==> src/rtl/sdram_port_arbiter.sv <==
// Two-requester round-robin arbiter in front of an SDRAM controller. A tag FIFO
// records which requester issued each accepted read so returns can be steered back.
module sdram_port_arbiter #(
  parameter int ADDR_W   = 24,
  parameter int DATA_W   = 16,
  parameter int MAX_PEND = 4
) (
  input  logic              clk_clk,
  input  logic              reset_reset,
  input  logic [ADDR_W-1:0] r0_address,
  input  logic              r0_read,
  input  logic              r0_write,
  input  logic [DATA_W-1:0] r0_writedata,
  output logic              r0_waitrequest,
  output logic [DATA_W-1:0] r0_readdata,
  output logic              r0_readdatavalid,
  input  logic [ADDR_W-1:0] r1_address,
  input  logic              r1_read,
  input  logic              r1_write,
  input  logic [DATA_W-1:0] r1_writedata,
  output logic              r1_waitrequest,
  output logic [DATA_W-1:0] r1_readdata,
  output logic              r1_readdatavalid,
  output logic [ADDR_W-1:0] m_address,
  output logic              m_read,
  output logic              m_write,
  output logic [DATA_W-1:0] m_writedata,
  input  logic              m_waitrequest,
  input  logic [DATA_W-1:0] m_readdata,
  input  logic              m_readdatavalid,
  output logic              err_unexpected
);
  localparam int PW = $clog2(MAX_PEND);
  localparam int CW = PW + 1;

  typedef enum logic {IDLE = 1'b0, BUSY = 1'b1} state_t;

  state_t              state_q;
  logic                grant_q;
  logic                last_grant_q;
  logic                err_q;
  logic [MAX_PEND-1:0] tag_q, tag_d;
  logic [PW-1:0]       wr_ptr_q, wr_ptr_d;
  logic [PW-1:0]       rd_ptr_q, rd_ptr_d;
  logic [CW-1:0]       count_q, count_d;

  logic not_full_s, elig0_s, elig1_s;
  logic accept_s, push_s, pop_s, head_s;

  assign not_full_s = (count_q < CW'(MAX_PEND));
  assign elig0_s    = r0_write | (r0_read & not_full_s);
  assign elig1_s    = r1_write | (r1_read & not_full_s);

  // Command path: the granted requester is forwarded only while BUSY.
  always_comb begin
    m_address   = {ADDR_W{1'b0}};
    m_read      = 1'b0;
    m_write     = 1'b0;
    m_writedata = {DATA_W{1'b0}};
    if (state_q == BUSY) begin
      if (grant_q) begin
        m_address   = r1_address;
        m_read      = r1_read;
        m_write     = r1_write;
        m_writedata = r1_writedata;
      end else begin
        m_address   = r0_address;
        m_read      = r0_read;
        m_write     = r0_write;
        m_writedata = r0_writedata;
      end
    end else begin
      m_address   = {ADDR_W{1'b0}};
      m_read      = 1'b0;
      m_write     = 1'b0;
      m_writedata = {DATA_W{1'b0}};
    end
  end

  assign accept_s       = (state_q == BUSY) & (m_read | m_write) & ~m_waitrequest;
  assign r0_waitrequest = ~(accept_s & ~grant_q);
  assign r1_waitrequest = ~(accept_s & grant_q);

  // A read accepted while full can only come from a protocol violation; it is not tracked.
  assign pop_s  = m_readdatavalid & (count_q != {CW{1'b0}});
  assign push_s = accept_s & m_read & (not_full_s | pop_s);
  assign head_s = tag_q[rd_ptr_q];

  assign r0_readdatavalid = pop_s & ~head_s;
  assign r1_readdatavalid = pop_s & head_s;
  assign r0_readdata      = m_readdata;
  assign r1_readdata      = m_readdata;
  assign err_unexpected   = err_q;

  // Tag FIFO next state; pointers wrap naturally since MAX_PEND is a power of two.
  always_comb begin
    tag_d    = tag_q;
    wr_ptr_d = wr_ptr_q;
    rd_ptr_d = rd_ptr_q;
    count_d  = count_q;
    if (push_s) begin
      tag_d[wr_ptr_q] = grant_q;
      wr_ptr_d        = wr_ptr_q + PW'(1);
    end else begin
      wr_ptr_d = wr_ptr_q;
    end
    if (pop_s) begin
      rd_ptr_d = rd_ptr_q + PW'(1);
    end else begin
      rd_ptr_d = rd_ptr_q;
    end
    case ({push_s, pop_s})
      2'b10:   count_d = count_q + CW'(1);
      2'b01:   count_d = count_q - CW'(1);
      default: count_d = count_q;
    endcase
  end

  // Tag FIFO and sticky error registers.
  always_ff @(posedge clk_clk or posedge reset_reset) begin
    if (reset_reset) begin
      tag_q    <= {MAX_PEND{1'b0}};
      wr_ptr_q <= {PW{1'b0}};
      rd_ptr_q <= {PW{1'b0}};
      count_q  <= {CW{1'b0}};
      err_q    <= 1'b0;
    end else begin
      tag_q    <= tag_d;
      wr_ptr_q <= wr_ptr_d;
      rd_ptr_q <= rd_ptr_d;
      count_q  <= count_d;
      err_q    <= err_q | (m_readdatavalid & (count_q == {CW{1'b0}}));
    end
  end

  // Arbitration FSM; last_grant resets to 1 so r0 wins the first tie.
  always_ff @(posedge clk_clk or posedge reset_reset) begin
    if (reset_reset) begin
      state_q      <= IDLE;
      grant_q      <= 1'b0;
      last_grant_q <= 1'b1;
    end else begin
      case (state_q)
        IDLE: begin
          if (elig0_s | elig1_s) begin
            state_q <= BUSY;
            grant_q <= (elig0_s & elig1_s) ? ~last_grant_q : elig1_s;
          end else begin
            state_q <= IDLE;
          end
        end
        BUSY: begin
          if (accept_s) begin
            state_q      <= IDLE;
            last_grant_q <= grant_q;
          end else if (!m_read && !m_write) begin
            state_q <= IDLE;
          end else begin
            state_q <= BUSY;
          end
        end
        default: state_q <= IDLE;
      endcase
    end
  end

endmodule

==> config.mk <==
export PLATFORM = asap7
export DESIGN_NAME = sdram_port_arbiter
export DESIGN_NICKNAME = d
export VERILOG_FILES = /design/src/rtl/sdram_port_arbiter.sv
export SDC_FILE = /design/constraint.sdc
export NUM_CORES = 1
export LEC_CHECK = 0
export BUFFER_PORTS_ARGS = -buffer_cell BUFx4_ASAP7_75t_R
export CORE_ASPECT_RATIO = 1.1
export CORE_MARGIN = 1.2
export CORE_UTILIZATION = 44
export CORNER = BC
export DETAILED_ROUTE_END_ITERATION = 10
export PLACE_DENSITY = 0.89
export SLEW_MARGIN = 20
export SYNTH_ARGS = -nofsm -noshare
export SYNTH_HDL_FRONTEND = slang
export SYNTH_SLANG_ARGS = --single-unit
==> constraint.sdc <==
# times in ps, capacitances in fF
create_clock -name clk_clk -period 370 [get_ports clk_clk]
set_clock_uncertainty 10 [all_clocks]
set_input_delay 74 -clock clk_clk [delete_from_list [all_inputs] [get_ports clk_clk]]
set_output_delay 74 -clock clk_clk [all_outputs]
set_load 2 [all_outputs]
==> results of run 1 <==
worst max path at each step:
| stage | start | to | slack, ps |
|---|---|---|---|
| 6_report | grant_q$_DFFE_PP0P_ | r1_waitrequest | 67 |
| 3_3_place_gp | grant_q$_DFFE_PP0P_ | r1_waitrequest | 107 |
| 2_1_floorplan | grant_q$_DFFE_PP0P_ | m_address[10] | 141 |
| 5_1_grt | grant_q$_DFFE_PP0P_ | r1_waitrequest | 57 |
| 3_5_place_dp | grant_q$_DFFE_PP0P_ | r1_waitrequest | 106 |
| 4_1_cts | grant_q$_DFFE_PP0P_ | r1_waitrequest | 67 |
state kept, by name (all words and copies together) (netlist names):
name,cells
tag_q,4
count_q,3
rd_ptr_q,2
wr_ptr_q,2
err_unexpected,1
grant_q,1
last_grant_q,1
state_q,1
stage by stage:
| stage | area (µm²) | hold WS [ps] | total power [W] |
|---|---|---|---|
| floorplan | 27.4 | 25.8 | 0.000632 |
| detailed placement | 39.6 | 28.4 | 0.000825 |
| finish | 40.1 | 27.6 | 0.000869 |
| CTS | 40.1 | 28.4 | 0.000874 |
| global placement | 39.6 | 27.0 | 0.000819 |
| global route | 40.1 | 29.4 | 0.000903 |
kinds of logic after synthesis:
kind of cell / after synthesis / synth area share, %
other: 1 / 0.163
XOR/XNOR: 6 / 3.64
AO/OA/AOI/OAI: 61 / 21.2
flip-flops: 15 / 21.2
AND/OR/NAND/NOR: 115 / 38.8
buffers and inverters: 60 / 15.0
worst register-to-register path, stage by stage (launching register included):
cell and delay (ps):
DFFASRHQNx1 48, BUFx3 43, AND2x2 30, AO21x2 24, NAND2x2 20, AO21x1 19
XNOR2x1 16
report_power, final:
part | switching [W] | internal, W | total, W
registers | 0.0000387 | 0.000105 | 0.000144
logic | 0.000271 | 0.000405 | 0.000676
clock network | 0.0000203 | 0.0000291 | 0.0000494
layer usage:
layer,GRT usage [%],vias up,wire length (µm)
M4,4.53,90,140
M6,0.185,0,0
M2,20.3,1217,281
M3,16.2,200,312
M1,-,998,-
M7,0,-,0
M5,3.24,9,51
cells in the final DEF (no fill, tap or decap), types with 2 or more instances in the layout:
cell type,Yosys,layout
TIEHIx1,1,15
INVx1,12,12
BUFx3,0,2
OA21x2,2,2
AOI21x1,4,4
BUFx2,46,3
AND4x1,5,5
XNOR2x2,5,5
OR3x1,7,7
BUFx4,0,134
DFFASRHQNx1,15,15
AND2x2,89,89
NOR2x1,3,3
NAND3x1,2,2
NAND2x1,5,5
OA211x2,2,2
AO21x1,49,49
area by class of cell:
class,count,area [µm²]
fillers,343,17.9
multi-input cells,182,17.1
repair buffers,136,13.9
flip-flops and latches,15,5.69
well taps,58,1.69
inverters,14,0.671
tie cells,15,0.656
clock buffers,4,0.452
==> results.md, run 1 <==
| Item | Value |
|---|---|
| Setup slack, reg-to-reg | 146 ps |
| Routed via count | 2514 |
| Leakage power | 27.3 nW |
| Overall track demand over capacity in global routing | 9.04% |
| Final weighted congestion in routability-driven placement | 0.556 |
| Post-synth top cells | AND2x2, AO21x1, BUFx2 |
| Share of layout cells above drive strength 1 | 66.7% |
| Least setup slack across all paths after layout | 67.2 ps |
| Total overflow reported by the global router | 0 |
| Starting density of the core | 46.3% |
| Number of top-level design ports | 183 |
| Total of buffers placed on input and output ports | 134 |
| Hold EP | err_unexpected$_DFF_PP0_ |
| Final Hold Fails | 0 |
| Avg Inst Size Synth | 0.104 µm² |
| Number of placed instances, taps included | 420 |
| Type of the worst setup path | reg -> out |
| Number of max-capacitance violations reported | 0 |
| Ordered list of cells on the worst path | BUFx3, OR3x1, AND3x2, AND2x2, NAND2x1, BUFx4 |
| Count of unique library cells instantiated by Yosys | 26 |
| Cell row count | 29 |
| Syn Std Cell Area | 26.8 µm² |
| Ys async rst share | 100% |
| Clock tree from TritonCTS | done |
| Post-CTS setup buffer count | 0 |
| Highest ir drop seen on vdd | 4830 µV |
| Pin count of the biggest net entering global routing | 50 |
| Required time at the endpoint of the critical path | 286 ps |
| Result of the run | finished clean |
| DRC violations left | 0 |
| WP buf/inv | 2 |
| Critical-path cell with the highest stage delay | DFFASRHQNx1 |
| Total iterations of the first detailed-routing run | 3 |
| Min Tclk post-route | 303 ps |
| Worst slew pin tran | 95.4 ps |
| Violation count after the first detailed-routing iteration | 52 |
| Final-layout setup total negative slack | 0 ps |
| Count of placed standard cells in the final layout, fillers left out | 424 |
| Synth top area cells | AND2x2, DFFASRHQNx1, AO21x1, BUFx2, XNOR2x2 |
| Diode insertion count for antenna repair | 0 |
| Primary FF master, synth | DFFASRHQNx1 |
| Yosys top cell by area | AND2x2 |
| Routed wirelength normalized by instance count | 1.85 µm |
| Pwr Density | 21700 nW/µm² |
| Peak fanout along the critical path | 49 |
| Destination of the worst register-to-register timing path | count_q[1]$_DFFE_PP0P_ |
| Type of the tightest min-delay check | reg -> reg |
| Placed wire-length estimate after detailed placement | 667 µm |
| Endpoint arrival time on the critical path | 219 ps |
| Worst setup SP type | flip-flop |
| Max-slew headroom | 70.2% |
| Levels on crit path | 6 |
| Sequential cell area fraction in the yosys report | 21.2% |
| Core area | 57.9 µm² |
| Insertion delay to the later sink of the worst-skew pair | 32 ps |
| Vias per Instance | 5.93 |
| Overall die height | 10.6 µm |
| Type of destination of the critical path | output port |
| Buffer levels on the longest clock path | 2 |
| Number of instances in the synthesized netlist | 258 |
| Max Freq | 3300 MHz |
| Nets | 471 |
| Worst setup slack after placement | 106 ps |
| Aggregate routed wire length | 786 µm |
| Number of global-route vias before repair | 2305 |
| Largest stage delay on the critical path | 48 ps |
| Part of the cycle the worst path needs | 81.8% |
| Fraction of post-synthesis cell area in the top cell type by area | 29.0% |
| Worst hold path stage count | 1 |
| Number of instances resized during post-cts repair | 0 |
| Die area | 104 µm² |
| P&R area growth vs syn | 49.4% |
| Width of the die | 9.84 µm |
| Buffer cell driving the clock tree root | BUFx2 |
| Number of clock sinks seen by CTS | 15 |
| Core occupancy in the finished layout | 69.2% |
| Worst-case reg-to-reg path depth | 6 |
| Final setup violation count | 0 |
| Library cell with the highest instance count after synthesis | AND2x2 |
| Total of warnings raised by yosys | 1 |
| Hold buffer count at CTS | 0 |
| Unrepaired setup endpoints after global routing | no |
| Number of routed nets with antenna violations | 0 |
| Global-route wire length before repair | 1.22 mm |
| Family with the most delay on the worst path | simple AND/OR/NAND/NOR gates |
| Register bit count reported by yosys | 15 |
| Deepest level of the CTS H-tree | 1 |
| Hold Startpoint | err_unexpected$_DFF_PP0_ |
| Clock slew at the register clock pins of the worst setup and hold paths | 21 ps |
| Reg2Reg Launch Point | grant_q$_DFFE_PP0P_ |
| Number of buffers created by CTS | 3 |
| Number of max-slew violations in the final report | 0 |
Note: power is estimated with default switching activity, not from simulation.
==> inputs of run 2 (changes only) <==
Settings changed: ABC_AREA set to 1, CORE_UTILIZATION 44 to 37, PLACE_DENSITY 0.89 to 0.81.
Clock period 370 ps to 250 ps, I/O delays scaled along.
==> run 2 against run 1 <==
  * Critical endpoint is now m_writedata[15]
  * Critical path depth decreased by 1
  * Combinational power increased by 80%
  * Largest power group unchanged
  * Non-clock buffer count increased by 11
  * Worst setup slack got worse by 61 ps
==> results.md, run 2 <==
| Item | Value | vs previous |
|---|---|---|
| Critical-path cell with the highest stage delay | DFFASRHQNx1 |  |
| Primary FF master, synth | DFFASRHQNx1 |  |
| Library cell with the highest instance count after synthesis | OA21x2 |  |
| Max Freq | 4090 MHz |  |
| Largest registers | tag_q (4), count_q (3) |  |
| Core area | 69.1 µm² | +19% |
| Part of the cycle the worst path needs | 97.7% |  |
| Clock tree from TritonCTS | done |  |
| Adder-cell share of the synthesized area | 0% | unchanged |
| Worst slew pin tran | 93.5 ps | -1.88 ps |
| P&R area growth vs syn | 55.3% |  |
| Deepest level of the CTS H-tree | 1 | unchanged |
| Cell row count | 32 | +10% |
| Number of instances in the synthesized netlist | 236 | -8.5% |
| Placed wire-length estimate after detailed placement | 639 µm | -4.3% |
| Largest stage delay on the critical path | 51 ps | +3 ps |
| Xor and xnor area share after synthesis | 3.09% | -0.55 points |
| Peak fanout along the critical path | 22 | -55% |
| Hold Worst Slack | 23.9 ps | -3.76 ps |
| Final Hold Fails | 0 | unchanged |
| Share of layout cells above drive strength 1 | 72.6% | +5.9 points |
| Starting density of the core | 38.3% | -8.0 points |
| Min Tclk post-route | 244 ps |  |
| Fraction of the mapped netlist area in simple logic gates | 15.7% | -23 points |
| Highest ir drop seen on vdd | 7830 µV | +62% |
| Vias per Instance | 6.06 | +2.2% |
| Clock slew at the register clock pins of the worst setup and hold paths | 22 ps | about the same |
| Family with the most delay on the worst path | buffers and inverters |  |
| Pin count of the biggest net entering global routing | 38 | -24% |
| Count of unique library cells instantiated by Yosys | 26 | unchanged |
| Number of routed nets with antenna violations | 0 | unchanged |
| Post-synth top cells | OA21x2, BUFx2, INVx1 |  |
| Result of the run | finished clean |  |
| Unrepaired setup endpoints after global routing | yes |  |
| Buffer cell driving the clock tree root | BUFx2 |  |
| Type of destination of the critical path | output port |  |
| Highest-count cells in the layout ignoring fill and taps | BUFx4, OA21x2, INVx1 |  |
| Number of clock sinks seen by CTS | 15 | unchanged |
| Number of top-level design ports | 183 | unchanged |
| Number of max-slew violations in the final report | 0 | unchanged |
| Ordered list of cells on the worst path | BUFx3, BUFx6f, OA21x2, OA21x2, BUFx4 |  |
| Width of the die | 10.5 µm | +6.2% |
| Overall track demand over capacity in global routing | 7.64% | -1.4 points |
| Routed wirelength normalized by instance count | 1.81 µm | -2.4% |
| Total of warnings raised by yosys | 1 | unchanged |
| Required time at the endpoint of the critical path | 190 ps | -96 ps |
| Compound-gate portion of the synthesized area | 41.9% | +21 points |
| Final-layout setup total negative slack | 0 ps | unchanged |
| Yosys top cell by area | OA21x2 |  |
| Most flops, register | tag_q |  |
| Final weighted congestion in routability-driven placement | 0.533 | -4.2% |
| Diode insertion count for antenna repair | 0 | unchanged |
| Nets | 459 | -2.5% |
| Total of buffers placed on input and output ports | 134 | unchanged |
| Number of max-capacitance violations reported | 0 | unchanged |
| Total iterations of the first detailed-routing run | 2 | -1 |
| Ys async rst share | 100% | unchanged |
| Leakage power | 24.3 nW | -11% |
| Die area | 118 µm² | +13% |
| Most common cell after layout, fill and taps aside | BUFx4 |  |
| Max FFs per register | 4 | unchanged |
| Worst setup SP type | flip-flop |  |
| Final setup violation count | 0 | unchanged |
| Hold buffer count at CTS | 0 | unchanged |
| Buffer levels on the longest clock path | 2 | unchanged |
| Number of global-route vias before repair | 2422 | +5.1% |
| Overall die height | 11.3 µm | +6.4% |
| Aggregate routed wire length | 756 µm | -3.8% |
| DRC violations left | 0 | unchanged |
| Sequential cell area | 5.69 µm² | unchanged |
| Violation count after the first detailed-routing iteration | 53 | +1.9% |
| Syn Std Cell Area | 26.4 µm² | -1.5% |
| Number of inserted filler cells in the final layout | 390 | +14% |
| Fraction of post-synthesis cell area in the top cell type by area | 33.6% | +4.6 points |
| Avg Inst Size Synth | 0.112 µm² | +7.7% |
| Most frequent cell on the critical path | OA21x2 |  |
| Total overflow reported by the global router | 0 | unchanged |
| Max-slew headroom | 70.8% | +0.59 points |
| Combined area of the multi-input logic cells | 16.1 µm² | -5.6% |
| Sequential cell area fraction in the yosys report | 21.5% | +0.32 points |
| Insertion delay to the later sink of the worst-skew pair | 33 ps | about the same |
| Register bit count reported by yosys | 15 | unchanged |
| Main combinational cell family by area after synthesis | compound AO/OA/AOI/OAI gates |  |
| WP buf/inv | 3 | +1 |
| Routed via count | 2533 | +0.76% |
| Pwr Density | 36600 nW/µm² | +69% |
| Type of the tightest min-delay check | in -> reg |  |
| Global-route wire length before repair | 1.17 mm | -3.8% |
| Number of buffers created by CTS | 3 | unchanged |
| Endpoint arrival time on the critical path | 184 ps | -35 ps |
| Synth top area cells | OA21x2, DFFASRHQNx1, BUFx2, NAND2x1, NOR2x1 |  |
| Type of the worst setup path | reg -> out |  |
==> run 2: cell count changes in the layout (fill, tap and decap cells not counted), moves of 4 or more <==
cell	change
XNOR2x2	-5
BUFx3	+7
AO21x1	-47
OA21x2	+85
AND2x2	-88
NOR2x1	+9
OAI21x1	+7
INVx1	+8
OR3x1	-7
AND4x1	-5
NAND2x1	+6
XOR2x2	+4
==> run 2: layout make-up <==
| type | instances | area share (%) |
|---|---|---|
| clock buffers | 4 | 1.10 |
| inverters | 24 | 2.84 |
| multi-input cells | 149 | 39.2 |
| flip-flops and latches | 15 | 13.9 |
| well taps | 64 | 4.55 |
| tie cells | 15 | 1.60 |
| repair buffers | 147 | 36.8 |
==> run 2: stage by stage <==
step           cell area (µm²)  total power (W)  std cells  worst slack (ps)  util, %
4_1_cts                   40.6          0.00149        415             0.451     58.7
5_1_grt                   41.0          0.00156        418             -1.45     59.4
6_report                  41.0          0.00150        418              5.77     59.4
3_5_place_dp              39.5          0.00138        405              5.76     57.2
3_3_place_gp              39.5          0.00137        405              8.79     57.2
2_1_floorplan             27.0          0.00106        250              46.9        -
==> run 2: cells by family after synthesis <==
| kind of cell | count (synthesis) |
|---|---|
| and+or+nand+nor | 38 |
| buffers and inverters | 71 |
| other | 1 |
| AOI/OAI and AO/OA | 106 |
| xor gates and xnor gates | 5 |
| DFF | 15 |
==> run 2: repair_timing <==
action                     in CTS  in global routing
setup buffers                   6                  3
gates resized for setup         5                  6
pin swaps                       1                  6
setup endpoints to repair      42                 44
==> run 2: power breakdown <==
group	internal [W]	switching, W	leakage, nW
clock	0.0000431	0.0000319	0.359
combinational	0.000709	0.000513	22.2
sequential	0.000155	0.0000499	1.78
total	0.000907	0.000595	24.3
==> run 2: final timing paths <==
kind / startpoint / to / slack, ps / cells after the start
worst max-delay path: grant_q$_DFFE_PP0P_ / m_writedata[15] / 6 / 5
worst min-delay path: m_waitrequest / state_q$_DFF_PP0_ / 24 / 2
worst max register to register: grant_q$_DFFE_PP0P_ / count_q[1]$_DFFE_PP0P_ / 51 / 8
worst min register to register: tag_q[2]$_DFFE_PP0P_ / tag_q[2]$_DFFE_PP0P_ / 29 / 1
max in group asynchronous: reset_reset / last_grant_q$_DFFE_PP1P_ / 158 / 2
min in group asynchronous: reset_reset / tag_q[2]$_DFFE_PP0P_ / 30 / 2
==> run 2: layer usage <==
metal | vias to the layer above | track usage, % | wire length, µm
M4 | 103 | 2.86 | 93
M1 | 968 | - | -
M2 | 1243 | 16.0 | 255
M5 | 22 | 4.87 | 85
M6 | 0 | 0.539 | 4
M3 | 197 | 13.7 | 317
M7 | - | 0 | 0
